===== config.mk =====
export PLATFORM = ihp-sg13g2
export DESIGN_NAME = tagged_delay_line
export DESIGN_NICKNAME = d
export VERILOG_FILES = /design/src/rtl/tdl_pkg.sv /design/src/rtl/tdl_lane.sv /design/src/rtl/tagged_delay_line.sv
export SDC_FILE = /design/constraint.sdc
export NUM_CORES = 1
export LEC_CHECK = 0
export BUFFER_PORTS_ARGS = -buffer_cell sg13g2_buf_2
export CORE_UTILIZATION = 58
export CTS_CLUSTER_DIAMETER = 120
export DETAILED_ROUTE_END_ITERATION = 10
export PLACE_DENSITY = 0.82
export SYNTH_ARGS = -nofsm -noshare
export SYNTH_HDL_FRONTEND = slang
export SYNTH_SLANG_ARGS = --single-unit

===== constraint.sdc =====
create_clock -name clk -period 1.8 [get_ports clk]
set_clock_uncertainty 0.15 [all_clocks]
set_input_delay 0.09 -clock clk [delete_from_list [all_inputs] [get_ports clk]]
set_output_delay 0.09 -clock clk [all_outputs]
set_load 0.02 [all_outputs]

===== src/rtl/tdl_pkg.sv =====
// -----------------------------------------------------------------------------
// tdl_pkg
// Shared types and helpers for the tagged delay line.
//   tdl_state_e : config state machine encoding (IDLE / DRAIN)
//   popcount    : number of set bits in a (zero-extended) 32-bit vector
// The per-stage struct {valid, data} depends on DATA_WIDTH, so it is declared
// inside tdl_lane where that parameter is known.
// -----------------------------------------------------------------------------
package tdl_pkg;

    typedef enum logic [0:0] {
        TDL_IDLE  = 1'b0,
        TDL_DRAIN = 1'b1
    } tdl_state_e;

    localparam int unsigned POP_W = 32;

    // Callers zero-extend their lane vectors to POP_W bits.
    function automatic logic [5:0] popcount(input logic [POP_W-1:0] vec);
        logic [5:0] cnt;
        cnt = 6'd0;
        for (int i = 0; i < POP_W; i++) begin
            cnt = cnt + {5'd0, vec[i]};
        end
        return cnt;
    endfunction

endpackage


===== src/rtl/tdl_lane.sv =====
// -----------------------------------------------------------------------------
// tdl_lane
// One channel of the delay line: MAX_DELAY {valid,data} stages plus the
// combinational tap at stage (cur_delay-1).
// Ports:
//   clk, reset      clock, synchronous active-high reset
//   advance         shift all stages one position
//   flush           clear every stage (priority over advance)
//   in_valid        accepted valid for stage 0 (already gated by the top)
//   in_data         lane data presented at stage 0
//   cur_delay       active delay, 1..MAX_DELAY
//   out_valid/data  contents of the tap stage
// -----------------------------------------------------------------------------
module tdl_lane
    import tdl_pkg::*;
#(
    parameter int unsigned DATA_WIDTH = 10,
    parameter int unsigned MAX_DELAY  = 4,
    parameter int unsigned DW         = $clog2(MAX_DELAY + 1)
) (
    input  logic                  clk,
    input  logic                  reset,
    input  logic                  advance,
    input  logic                  flush,
    input  logic                  in_valid,
    input  logic [DATA_WIDTH-1:0] in_data,
    input  logic [DW-1:0]         cur_delay,
    output logic                  out_valid,
    output logic [DATA_WIDTH-1:0] out_data
);

    typedef struct packed {
        logic                  valid;
        logic [DATA_WIDTH-1:0] data;
    } stage_t;

    stage_t stage_q [MAX_DELAY];
    stage_t stage_d [MAX_DELAY];
    stage_t shift_s [MAX_DELAY];
    stage_t in_stage_s;
    stage_t tap_s;

    // Build the stage-0 entry; a lane that is not accepted carries zero data.
    always_comb begin
        in_stage_s = '0;
        if (in_valid) begin
            in_stage_s.valid = 1'b1;
            in_stage_s.data  = in_data;
        end else begin
            in_stage_s = '0;
        end
    end

    // Shifted view of the stage array (what every stage would take on advance).
    always_comb begin
        shift_s[0] = in_stage_s;
        for (int i = 1; i < MAX_DELAY; i++) begin
            shift_s[i] = stage_q[i-1];
        end
    end

    // Next stage state. Stages at or beyond cur_delay are written empty so that
    // nothing stale is waiting there when the delay is later increased.
    always_comb begin
        for (int i = 0; i < MAX_DELAY; i++) begin
            stage_d[i] = flush   ? stage_t'('0) :
                         advance ? ((DW'(i) < cur_delay) ? shift_s[i] : stage_t'('0)) :
                                   stage_q[i];
        end
    end

    // Stage registers.
    always_ff @(posedge clk) begin
        if (reset) begin
            for (int i = 0; i < MAX_DELAY; i++) begin
                stage_q[i] <= '0;
            end
        end else begin
            for (int i = 0; i < MAX_DELAY; i++) begin
                stage_q[i] <= stage_d[i];
            end
        end
    end

    // Tap mux: select stage (cur_delay-1).
    always_comb begin
        tap_s = '0;
        for (int i = 0; i < MAX_DELAY; i++) begin
            tap_s = (DW'(i) == (cur_delay - DW'(1))) ? stage_q[i] : tap_s;
        end
    end

    assign out_valid = tap_s.valid;
    assign out_data  = tap_s.data;

endmodule


===== src/rtl/tagged_delay_line.sv =====
// -----------------------------------------------------------------------------
// tagged_delay_line
// Multi-lane valid-tagged delay line with a run-time programmable delay
// (1..MAX_DELAY). A delay change waits (DRAIN) until no valid entry is in
// flight; flush discards everything in flight.
// Ports:
//   clk, reset            clock, synchronous active-high reset
//   advance               shift enable for all lanes
//   flush                 drop all in-flight entries (priority over advance)
//   in_valid, in_data     per-lane entry presented at stage 0
//   cfg_load, cfg_delay   request to change the delay
//   cfg_busy              drain in progress, inputs ignored
//   cfg_err               one-cycle pulse for a rejected cfg_load
//   cur_delay             active delay
//   pending               valid entries currently in active stages, all lanes
//   out_valid, out_data   tap stage (cur_delay-1) per lane, combinational
// -----------------------------------------------------------------------------
module tagged_delay_line
    import tdl_pkg::*;
#(
    parameter  int unsigned DATA_WIDTH    = 10,
    parameter  int unsigned CHANNELS      = 2,
    parameter  int unsigned MAX_DELAY     = 4,
    parameter  int unsigned DEFAULT_DELAY = 1,
    localparam int unsigned DW            = $clog2(MAX_DELAY + 1),
    localparam int unsigned PW            = $clog2(CHANNELS * MAX_DELAY + 1)
) (
    input  logic                         clk,
    input  logic                         reset,
    input  logic                         advance,
    input  logic                         flush,
    input  logic [CHANNELS-1:0]          in_valid,
    input  logic [CHANNELS*DATA_WIDTH-1:0] in_data,
    input  logic                         cfg_load,
    input  logic [DW-1:0]                cfg_delay,
    output logic                         cfg_busy,
    output logic                         cfg_err,
    output logic [DW-1:0]                cur_delay,
    output logic [PW-1:0]                pending,
    output logic [CHANNELS-1:0]          out_valid,
    output logic [CHANNELS*DATA_WIDTH-1:0] out_data
);

    tdl_state_e           state_q, state_d;
    logic [DW-1:0]        cur_delay_q, cur_delay_d;
    logic [DW-1:0]        target_q, target_d;
    logic [PW-1:0]        pending_q, pending_d;
    logic                 cfg_err_q, cfg_err_d;
    logic                 busy_s;
    logic                 cfg_ok_s;
    logic [CHANNELS-1:0]  acc_valid_s;

    assign busy_s      = (state_q == TDL_DRAIN);
    assign acc_valid_s = in_valid & ~{CHANNELS{busy_s}};
    assign cfg_ok_s    = (cfg_delay != '0) && (cfg_delay <= DW'(MAX_DELAY));

    for (genvar c = 0; c < CHANNELS; c++) begin : g_lane
        tdl_lane #(
            .DATA_WIDTH (DATA_WIDTH),
            .MAX_DELAY  (MAX_DELAY),
            .DW         (DW)
        ) u_lane (
            .clk       (clk),
            .reset     (reset),
            .advance   (advance),
            .flush     (flush),
            .in_valid  (acc_valid_s[c]),
            .in_data   (in_data[c*DATA_WIDTH +: DATA_WIDTH]),
            .cur_delay (cur_delay_q),
            .out_valid (out_valid[c]),
            .out_data  (out_data[c*DATA_WIDTH +: DATA_WIDTH])
        );
    end

    // In-flight count: entries enter at stage 0 and leave when the tap is
    // consumed by an advance.
    always_comb begin
        pending_d = pending_q;
        if (flush) begin
            pending_d = '0;
        end else if (advance) begin
            pending_d = pending_q
                      + PW'(popcount(POP_W'(acc_valid_s)))
                      - PW'(popcount(POP_W'(out_valid)));
        end else begin
            pending_d = pending_q;
        end
    end

    // Config state machine: next state, delay update and error pulse.
    always_comb begin
        state_d     = state_q;
        cur_delay_d = cur_delay_q;
        target_d    = target_q;
        cfg_err_d   = 1'b0;
        case (state_q)
            TDL_IDLE: begin
                if (cfg_load) begin
                    if (!cfg_ok_s) begin
                        cfg_err_d = 1'b1;
                    end else if ((pending_q == '0) || flush) begin
                        cur_delay_d = cfg_delay;
                    end else begin
                        target_d = cfg_delay;
                        state_d  = TDL_DRAIN;
                    end
                end else begin
                    state_d = TDL_IDLE;
                end
            end
            TDL_DRAIN: begin
                cfg_err_d = cfg_load;
                // Registered pending is used so the switch happens only after
                // the last entry has actually left the active stages.
                if ((pending_q == '0) || flush) begin
                    cur_delay_d = target_q;
                    state_d     = TDL_IDLE;
                end else begin
                    state_d = TDL_DRAIN;
                end
            end
            default: begin
                state_d = TDL_IDLE;
            end
        endcase
    end

    // Control registers.
    always_ff @(posedge clk) begin
        if (reset) begin
            state_q     <= TDL_IDLE;
            cur_delay_q <= DW'(DEFAULT_DELAY);
            target_q    <= DW'(DEFAULT_DELAY);
            pending_q   <= '0;
            cfg_err_q   <= 1'b0;
        end else begin
            state_q     <= state_d;
            cur_delay_q <= cur_delay_d;
            target_q    <= target_d;
            pending_q   <= pending_d;
            cfg_err_q   <= cfg_err_d;
        end
    end

    assign cfg_busy  = busy_s;
    assign cfg_err   = cfg_err_q;
    assign cur_delay = cur_delay_q;
    assign pending   = pending_q;

endmodule

==> results of run 1 <==
==> stage by stage <==
stage | std cells | util (%) | total power [mW]
3_5_place_dp | 707 | 68.36 | 3.369
2_1_floorplan | 633 | - | 3.268
6_report | 773 | 75.18 | 4.638
5_1_grt | 773 | 75.18 | 4.775
4_1_cts | 767 | 74.84 | 4.648
3_3_place_gp | 707 | 68.36 | 3.362
==> tightest hold or removal path, delay by kind of cell <==
kind | cells | cell delay [ns]
simple gates | 3 | 0.30
compound gates | 1 | 0.07
buf+inv | 1 | 0.06
==> how the worst max path moves through the flow <==
stage / end / slack [ns] / cells past startpoint
floorplan: pending[2] / 0.35 / 9
global placement: out_data[6] / 0.32 / 6
detailed placement: pending[3] / 0.27 / 8
CTS: out_data[10] / 0.03 / 7
global route: target_q[1] / 0.003 / 6
finish: target_q[1] / 0.12 / 9
==> power by group <==
group	internal, mW	switching (mW)
clock	0.691	0.553
sequential	3.02	0.0153
combinational	0.135	0.221
==> state kept, by name (all words and copies together), names as in the netlist <==
signal,flops
g_lane.u_lane.stage_q,88
pending,4
cur_delay,3
target_q,3
cfg_busy,1
cfg_err,1
==> area by class of cell <==
type                       instances  area [um2]
fill                             656        3718
clock buffer                      17       391.9
timing repair buffer             162        1591
tie                              100       725.8
multi-input combinational        377        3549
inverter                           5       39.92
clock inverter                    12       65.32
sequential                       100        4899
==> layer usage <==
| metal | vias up | GRT usage (%) | part of all wire, % |
|---|---|---|---|
| Metal1 | 2358 | - | - |
| Metal2 | 2168 | 25.17 | 54 |
| Metal3 | 147 | 14.33 | 42 |
| Metal4 | 2 | 0.01777 | 3.7 |
| Metal5 | - | 0 | 0.011 |
==> cells in the final DEF (no fill, tap or decap) <==
| master | instances |
|---|---|
| inv_1 | 16 |
| nand2_1 | 47 |
| dfrbpq_1 | 100 |
| a221oi_1 | 1 |
| and2_2 | 2 |
| nand3_1 | 28 |
| nor3_1 | 10 |
| nand3b_1 | 5 |
| inv_8 | 1 |
| xnor2_1 | 4 |
| a21oi_2 | 1 |
| o21ai_1 | 9 |
| nand2_2 | 2 |
| a22oi_1 | 108 |
| a21o_1 | 2 |
| nor2b_2 | 2 |
| nand2b_1 | 5 |
| nor2b_1 | 10 |
| a21oi_1 | 31 |
| mux2_1 | 9 |
| buf_8 | 16 |
| nor2_1 | 85 |
| buf_2 | 70 |
| nor4_1 | 1 |
| buf_4 | 2 |
| tiehi | 100 |
| nand4_1 | 6 |
| or4_1 | 1 |
| and2_1 | 5 |
| dlygate4sd3_1 | 31 |
| or2_1 | 3 |
| buf_1 | 60 |
==> kinds of logic (layout without fill, tap and decap cells) <==
kind of cell / after synthesis / count (layout) / share of synthesized area, %
buffers and inverters: 56 / 196 / 5.618
XOR/XNOR: 4 / 4 / 0.6490
flip-flops: 100 / 100 / 54.76
AND/OR/NAND/NOR: 212 / 212 / 19.31
AO/OA/AOI/OAI: 152 / 152 / 17.76
multiplexers: 9 / 9 / 1.825
other: 1 / 100 / 0.08112
==> what timing repair did <==
action	in CTS	in global routing
hold buffers	31	0
gates resized for setup	3	4
setup endpoints to repair	17	19
endpoints found under the hold margin	37	0
gates cloned	0	0
pin swaps	0	3
setup buffers	0	6
==> results.cfg, run 1 <==
[hold_path]
hold_start = in_valid[1]
hold_path_end = g_lane[1].u_lane.stage_q[0][10]
hp-class = in2reg
min_path_cells = 5

[final_layout]
drive_gt1_share_pct = 12.42
syn_to_final_growth_pct = 25.83
num-nets-final = 793
antennaDiodeCount = 0
final_area_um2 = 11260

[job]
maxCapViolCount = 0

[route]
dr_wl_metal4_um = 660
drtAntennaViolNets = 0
wl_metal3_um = 7548
vias = 4675
drt_iter0_drc = 280
wl_metal2_um = 9798
routedWlPerCell_um = 23.30
drc_errors = 0
vias_per_cell = 6.048
wirelength_um = 18010
first_pass_iters = 5

[sta]
holdWs_ns = 0.07509
rsz0062_at_grt = no
finalSetupTns_ns = 0
setup_viol = 0
finalCritPeriodShare_pct = 93.42
slew_viol_final = 0
tightestPinTransition_ns = 0.4064
max_freq_mhz = 594.7
min_period_ns = 1.682
fin_ws_ns = 0.1185
max_slew_margin_pct = 83.79
drv_fanout = 1
finalHoldViolations = 0

[clock_network]
clock-sinks = 100
path_clk_slew_ns = 0.04
clk_latency_ns = 0.34
cts_tree = built
cts_made_buffers = 17
cts_root_buf = buf_4
clock_path_buffers = 2
htree_levels = 4

[global_route]
grt_pass1_wl_um = 28780
globalRouteOverflowTotal = 0
grt_pass1_vias = 4438
track_usage_pct = 9.554
grt_max_degree = 17
antenna_found_initial = 0

[die]
rows = 32
core_um2 = 14980
tapCellCount = 0
num_io_pins = 61
fp.dieW_um = 159.2
die_h_um = 159.2
start_util_pct = 59.75
die_area_um2 = 25350

[yosys]
synth_ff_type = dfrbpq_1
syn_area_um2 = 8950
yosysMostFrequentCell = a22oi_1
ys_seq_elements = 100
ys_seq_area_share_pct = 54.76
yosys-top-cells-area = dfrbpq_1 (55%), a22oi_1 (13%), nor2_1 (6.9%)
synth_area_per_cell_um2 = 16.76
synthTopCellsByCount = a22oi_1 (108), dfrbpq_1 (100), nor2_1 (85)
yosysUniqueCellTypes = 30
syn_inst = 534
yosysWarningCount = 1
yosysTopAreaCellShare_pct = 54.76
yosysTopAreaCell = dfrbpq_1

[worst_setup_path]
setup.worst_path.start = cfg_delay[1]
cp_max_fo = 3
startpoint_type = input pin
rrSetupSlack_ns = 0.16
crit_required_ns = 1.87
timing.rr.end = target_q[1]
reg2reg_from = pending[0]
path_delay_family = buffers and inverters
rr_worst_depth = 6
slowest_delay_ns = 0.38
critPathSlowestCell = dlygate4sd3_1
cp-end-kind = flop
cp.arrival_ns = 1.75
cp_cell_sequence = dlygate4sd3_1 -> buf_2 -> nor2_1 -> xnor2_1 -> nor2b_1 -> nand3_1 -> mux2_1 -> nor2b_1 -> dlygate4sd3_1
path_class = in2reg
critPathBufInv = 3

[placed_design]
gp_congestion = 0.4942
numPortBuffers = 60
place_area_um2 = 10240
place_ws_ns = 0.2750
detailedPlacementHpwl_um = 13320

[pwr]
ir_worst_vdd_uv = 6749
static-leakage-power_nw = 296.7
power_density_nw_per_um2 = 411.8

[run_status]
violations = fanout limit
status = complete, but fails checks
No activity file was read; power rests on OpenSTA's default activity.
==> run 2, diff against run 1 <==
CORE_UTILIZATION = 62   (was 58)
PLACE_DENSITY = 0.87   (was 0.82)
clock period = 2.1 ns   (was 1.8 ns; I/O delays follow)
==> run 2 against run 1 <==
Against the previous run: the flow still finishes with violations (fanout limit); setup slack worse by 0.038 ns; global-route usage up 1.3 points; combinational power down 15%; sequential cell count unchanged; via count up 1.2%; worst hold slack worse by 0.036 ns; total power down 14%; critical path depth up 1; critical endpoint is now pending[1].
==> results.cfg, run 2 (synthesis gave the netlist of run 1 again) <==
[route]
vias_per_cell = 6.202
vias = 4732
wl_metal2_um = 9773
drc_errors = 0
drt_iter0_drc = 302
routedWlPerCell_um = 24.46
wl_metal3_um = 7654
drtAntennaViolNets = 0
dr_wl_metal4_um = 1225
first_pass_iters = 5
wirelength_um = 18660

[die]
die_area_um2 = 24070
start_util_pct = 63.91
num_io_pins = 61
tapCellCount = 0
die_h_um = 155.2
rows = 31
fp.dieW_um = 155.2
core_um2 = 14010

[run_status]
status = complete, but fails checks
violations = fanout limit

[clock_network]
cts_root_buf = buf_4
cts_tree = built
htree_levels = 4
clk_latency_ns = 0.34
path_clk_slew_ns = 0.04
cts_made_buffers = 17
clock_path_buffers = 2
cts_setup_buffers = 0
clock-sinks = 100

[global_route]
use_metal3_pct = 15.53
grt_pass1_vias = 4638
grt_max_degree = 17
use_metal2_pct = 29.27
track_usage_pct = 10.81
globalRouteOverflowTotal = 0
antenna_found_initial = 0
grt_pass1_wl_um = 30380
metal4_usage_pct = 0.05694
gr-max-usage-layer = Metal2

[final_layout]
mostFrequentLayoutCells = a22oi_1 (108), dfrbpq_1 (100), tiehi (100)
antennaDiodeCount = 0
fin_cells = 763
largest_register = g_lane.u_lane.stage_q
num-nets-final = 783
utilization_pct = 79.96
final_area_um2 = 11200
layout_commonest_cell = a22oi_1
drive_gt1_share_pct = 11.53
largest_reg_flops = 88
syn_to_final_growth_pct = 25.12

[pwr]
power_mw = 3.980
static-leakage-power_nw = 245.7
ir_worst_vdd_uv = 3275
power_density_nw_per_um2 = 355.4

[sta]
fin_ws_ns = 0.08082
max_slew_margin_pct = 87.95
tightestPinTransition_ns = 0.3022
finalCritPeriodShare_pct = 96.15
rsz0062_at_grt = yes
slew_viol_final = 0
finalSetupTns_ns = 0
setup_viol = 0
holdWs_ns = 0.03958
min_period_ns = 2.019
drv_fanout = 1
max_freq_mhz = 495.3
finalHoldViolations = 0

[worst_setup_path]
crit_required_ns = 2.17
path_class = reg2reg
cp_max_fo = 7
startpoint_type = flop
cp.arrival_ns = 2.09
cp-end-kind = flop

[placed_design]
place_area_um2 = 10180
place_inst = 700
gp_congestion = 0.4851
place_ws_ns = 0.4081
detailedPlacementHpwl_um = 13710
numPortBuffers = 60

[job]
maxCapViolCount = 0

[hold_path]
hp-class = in2reg
-- run 2: cell count changes in the layout (fill, tap and decap cells not counted), sizes merged --
cell | previous run | this run
buf | 148 | 135
dlygate4sd3 | 31 | 34
-- run 2: path summary, 6_finish.rpt --
kind,start,endpoint,slack [ns],cells past startpoint
setup / recovery,cur_delay[0],pending[1],0.08,10
hold / removal,in_valid[1],g_lane[1].u_lane.stage_q[0][10],0.04,5
setup reg to reg,cur_delay[0],pending[1],0.08,10
hold reg to reg,g_lane[1].u_lane.stage_q[3][3],g_lane[1].u_lane.stage_q[3][3],0.15,2
-- run 2: repair_timing --
item / in CTS / in global routing
hold endpoints to repair: 35 / 0
resized for setup: 0 / 4
hold buffers: 34 / 0
setup endpoints to repair: 0 / 15
-- run 2: where the power goes --
part,switching [mW],internal (mW)
Clock,0.483,0.593
Sequential,0.0111,2.59
Combinational,0.191,0.111
Total,0.686,3.29
-- run 2: cell type report --
class | count | area [um2]
Clock buffer | 17 | 391.9
Fill cell | 555 | 2807
Tie cell | 100 | 725.8
Inverter | 5 | 39.92
Multi-Input combinational cell | 377 | 3551
Sequential cell | 100 | 4899
Timing Repair Buffer | 152 | 1526
Clock inverter | 12 | 65.32
-- run 2: routing by layer --
layer   share of wire [%]  up-vias
Metal3                 41      228
Metal4                6.6        3
Metal5              0.038        -
Metal2                 52     2163
Metal1                  -     2338
-- run 2: critical path, stage by stage, from the launching register on --
cell and delay, ns:
dfrbpq_1 0.26, buf_1 0.17, nor2b_1 0.06, a22oi_1 0.12
and2_2 0.23, inv_8 0.05, o21ai_1 0.11, nand4_1 0.20
nand4_1 0.11, dlygate4sd3_1 0.39, nand2b_1 0.06
==> run 3, diff against run 2 <==
GPL_TIMING_DRIVEN = 0   (was default)
==> run 3 against run 2 <==
Against the previous run: the run still ends with fanout limit unresolved; largest cell class unchanged; total power up 1.3%; highest routed layer unchanged; wire length up 16%; global-route usage up 1.7 points; combinational power up 14%.
==> results.cfg, run 3 (synthesis gave the netlist of run 1 again) <==
[placed_design]
gp_congestion = 0.4835
place_inst = 737
detailedPlacementHpwl_um = 16230
numPortBuffers = 59
place_area_um2 = 10530

[worst_setup_path]
slowest_delay_ns = 0.20
critPathBufInv = 6
path_delay_family = buffers and inverters
crit_required_ns = 1.85
cp_max_fo = 8
path_class = reg2out
startpoint_type = flop
rrSetupSlack_ns = 0.25
cp-end-kind = output pin
worst_path_most_repeated_cell = buf_2
cp.arrival_ns = 1.66
critPathSlowestCell = dfrbpq_1
cp_cell_sequence = buf_8 -> buf_2 -> nor2b_2 -> and2_1 -> buf_1 -> buf_1 -> buf_2 -> a22oi_1 -> nand2_1 -> buf_2

[clock_network]
cts_root_buf = buf_4
cts_tree = built
htree_levels = 4
cts_setup_buffers = 0
clock_path_buffers = 2
cts_made_buffers = 17
clk_latency_ns = 0.34
clock-sinks = 100
path_clk_slew_ns = 0.04

[die]
die_area_um2 = 24070
die_h_um = 155.2
rows = 31
tapCellCount = 0
num_io_pins = 61
fp.dieW_um = 155.2
core_um2 = 14010
start_util_pct = 63.91

[route]
routedWlPerCell_um = 27.08
wirelength_um = 21610
vias = 5119
drt_iter0_drc = 452
first_pass_iters = 5
drtAntennaViolNets = 0
vias_per_cell = 6.415
drc_errors = 0

[sta]
slew_viol_final = 0
setup_viol = 0
drv_fanout = 1
min_period_ns = 1.919
finalHoldViolations = 0
finalCritPeriodShare_pct = 91.40
finalSetupTns_ns = 0
rsz0062_at_grt = no
tightestPinTransition_ns = 0.2383
max_freq_mhz = 521.0
max_slew_margin_pct = 90.50

[final_layout]
layout_commonest_cell = a22oi_1
largest_reg_flops = 88
largest_register = g_lane.u_lane.stage_q
antennaDiodeCount = 0
drive_gt1_share_pct = 12.28
fin_cells = 798
num-nets-final = 818
final_area_um2 = 11520
utilization_pct = 82.28
syn_to_final_growth_pct = 28.75
mostFrequentLayoutCells = a22oi_1 (108), dfrbpq_1 (100), tiehi (100)

[job]
maxCapViolCount = 0

[global_route]
antenna_found_initial = 0
track_usage_pct = 12.49
grt_pass1_vias = 5021
globalRouteOverflowTotal = 0
grt_pass1_wl_um = 34130
grt_max_degree = 17

[pwr]
static-leakage-power_nw = 232.6
ir_worst_vdd_uv = 5213
power_density_nw_per_um2 = 349.9
power_mw = 4.032

[run_status]
violations = fanout limit
status = complete, but fails checks

[hold_path]
hp-class = in2reg
run 3: path summary, 6_finish.rpt:
kind / depth (start not counted) / from / end
setup / recovery: 10 / cur_delay[1] / out_data[5]
hold / removal: 6 / in_valid[1] / g_lane[1].u_lane.stage_q[0][2]
setup reg to reg: 11 / cur_delay[1] / g_lane[1].u_lane.stage_q[2][5]
hold reg to reg: 2 / g_lane[1].u_lane.stage_q[3][6] / g_lane[1].u_lane.stage_q[3][6]
run 3: area by class of cell:
type	count	area [um2]
sequential	100	4899
multi-input combinational	377	3542
fill	531	2482
timing repair buffer	136	1397
tie	100	725.8
buffer	51	462.7
clock buffer	17	391.9
clock inverter	12	65.32
inverter	5	39.92
run 3: worst min-delay path, delay by kind of cell:
kind / cells / cell delay, ns
compound gates: 1 / 0.10
buf+inv: 2 / 0.19
simple gates: 3 / 0.20
run 3: per-stage QoR:
step | hold WS (ns) | setup slack (ns)
after global placement | 0.1223 | 0.6012
after global routing | 0.1365 | 0.02309
final | 0.1293 | 0.1806
after detailed placement | 0.1054 | 0.2870
after CTS | 0.07643 | 0.01817
after floorplan | 0.04261 | 0.6487
run 3: per-layer routing:
metal	vias up	wire length [um]	track usage (%)	part of all wire (%)
Metal1	2420	-	-	-
Metal2	2334	10460	32.40	48
Metal3	361	8851	18.05	41
Metal4	4	2246	1.366	10
Metal5	-	47	0	0.22
run 3: power breakdown:
| part | total (mW) | internal (mW) | switching, mW |
|---|---|---|---|
| registers | 2.60 | 2.59 | 0.0110 |
| clock network | 1.09 | 0.593 | 0.493 |
| logic | 0.344 | 0.131 | 0.214 |
run 3: timing repair:
| action | CTS | global route |
|---|---|---|
| endpoints found under the hold margin | 31 | 0 |
| resized for setup | 0 | 7 |
| hold buffers | 32 | 0 |
| endpoints found under the setup margin | 0 | 18 |
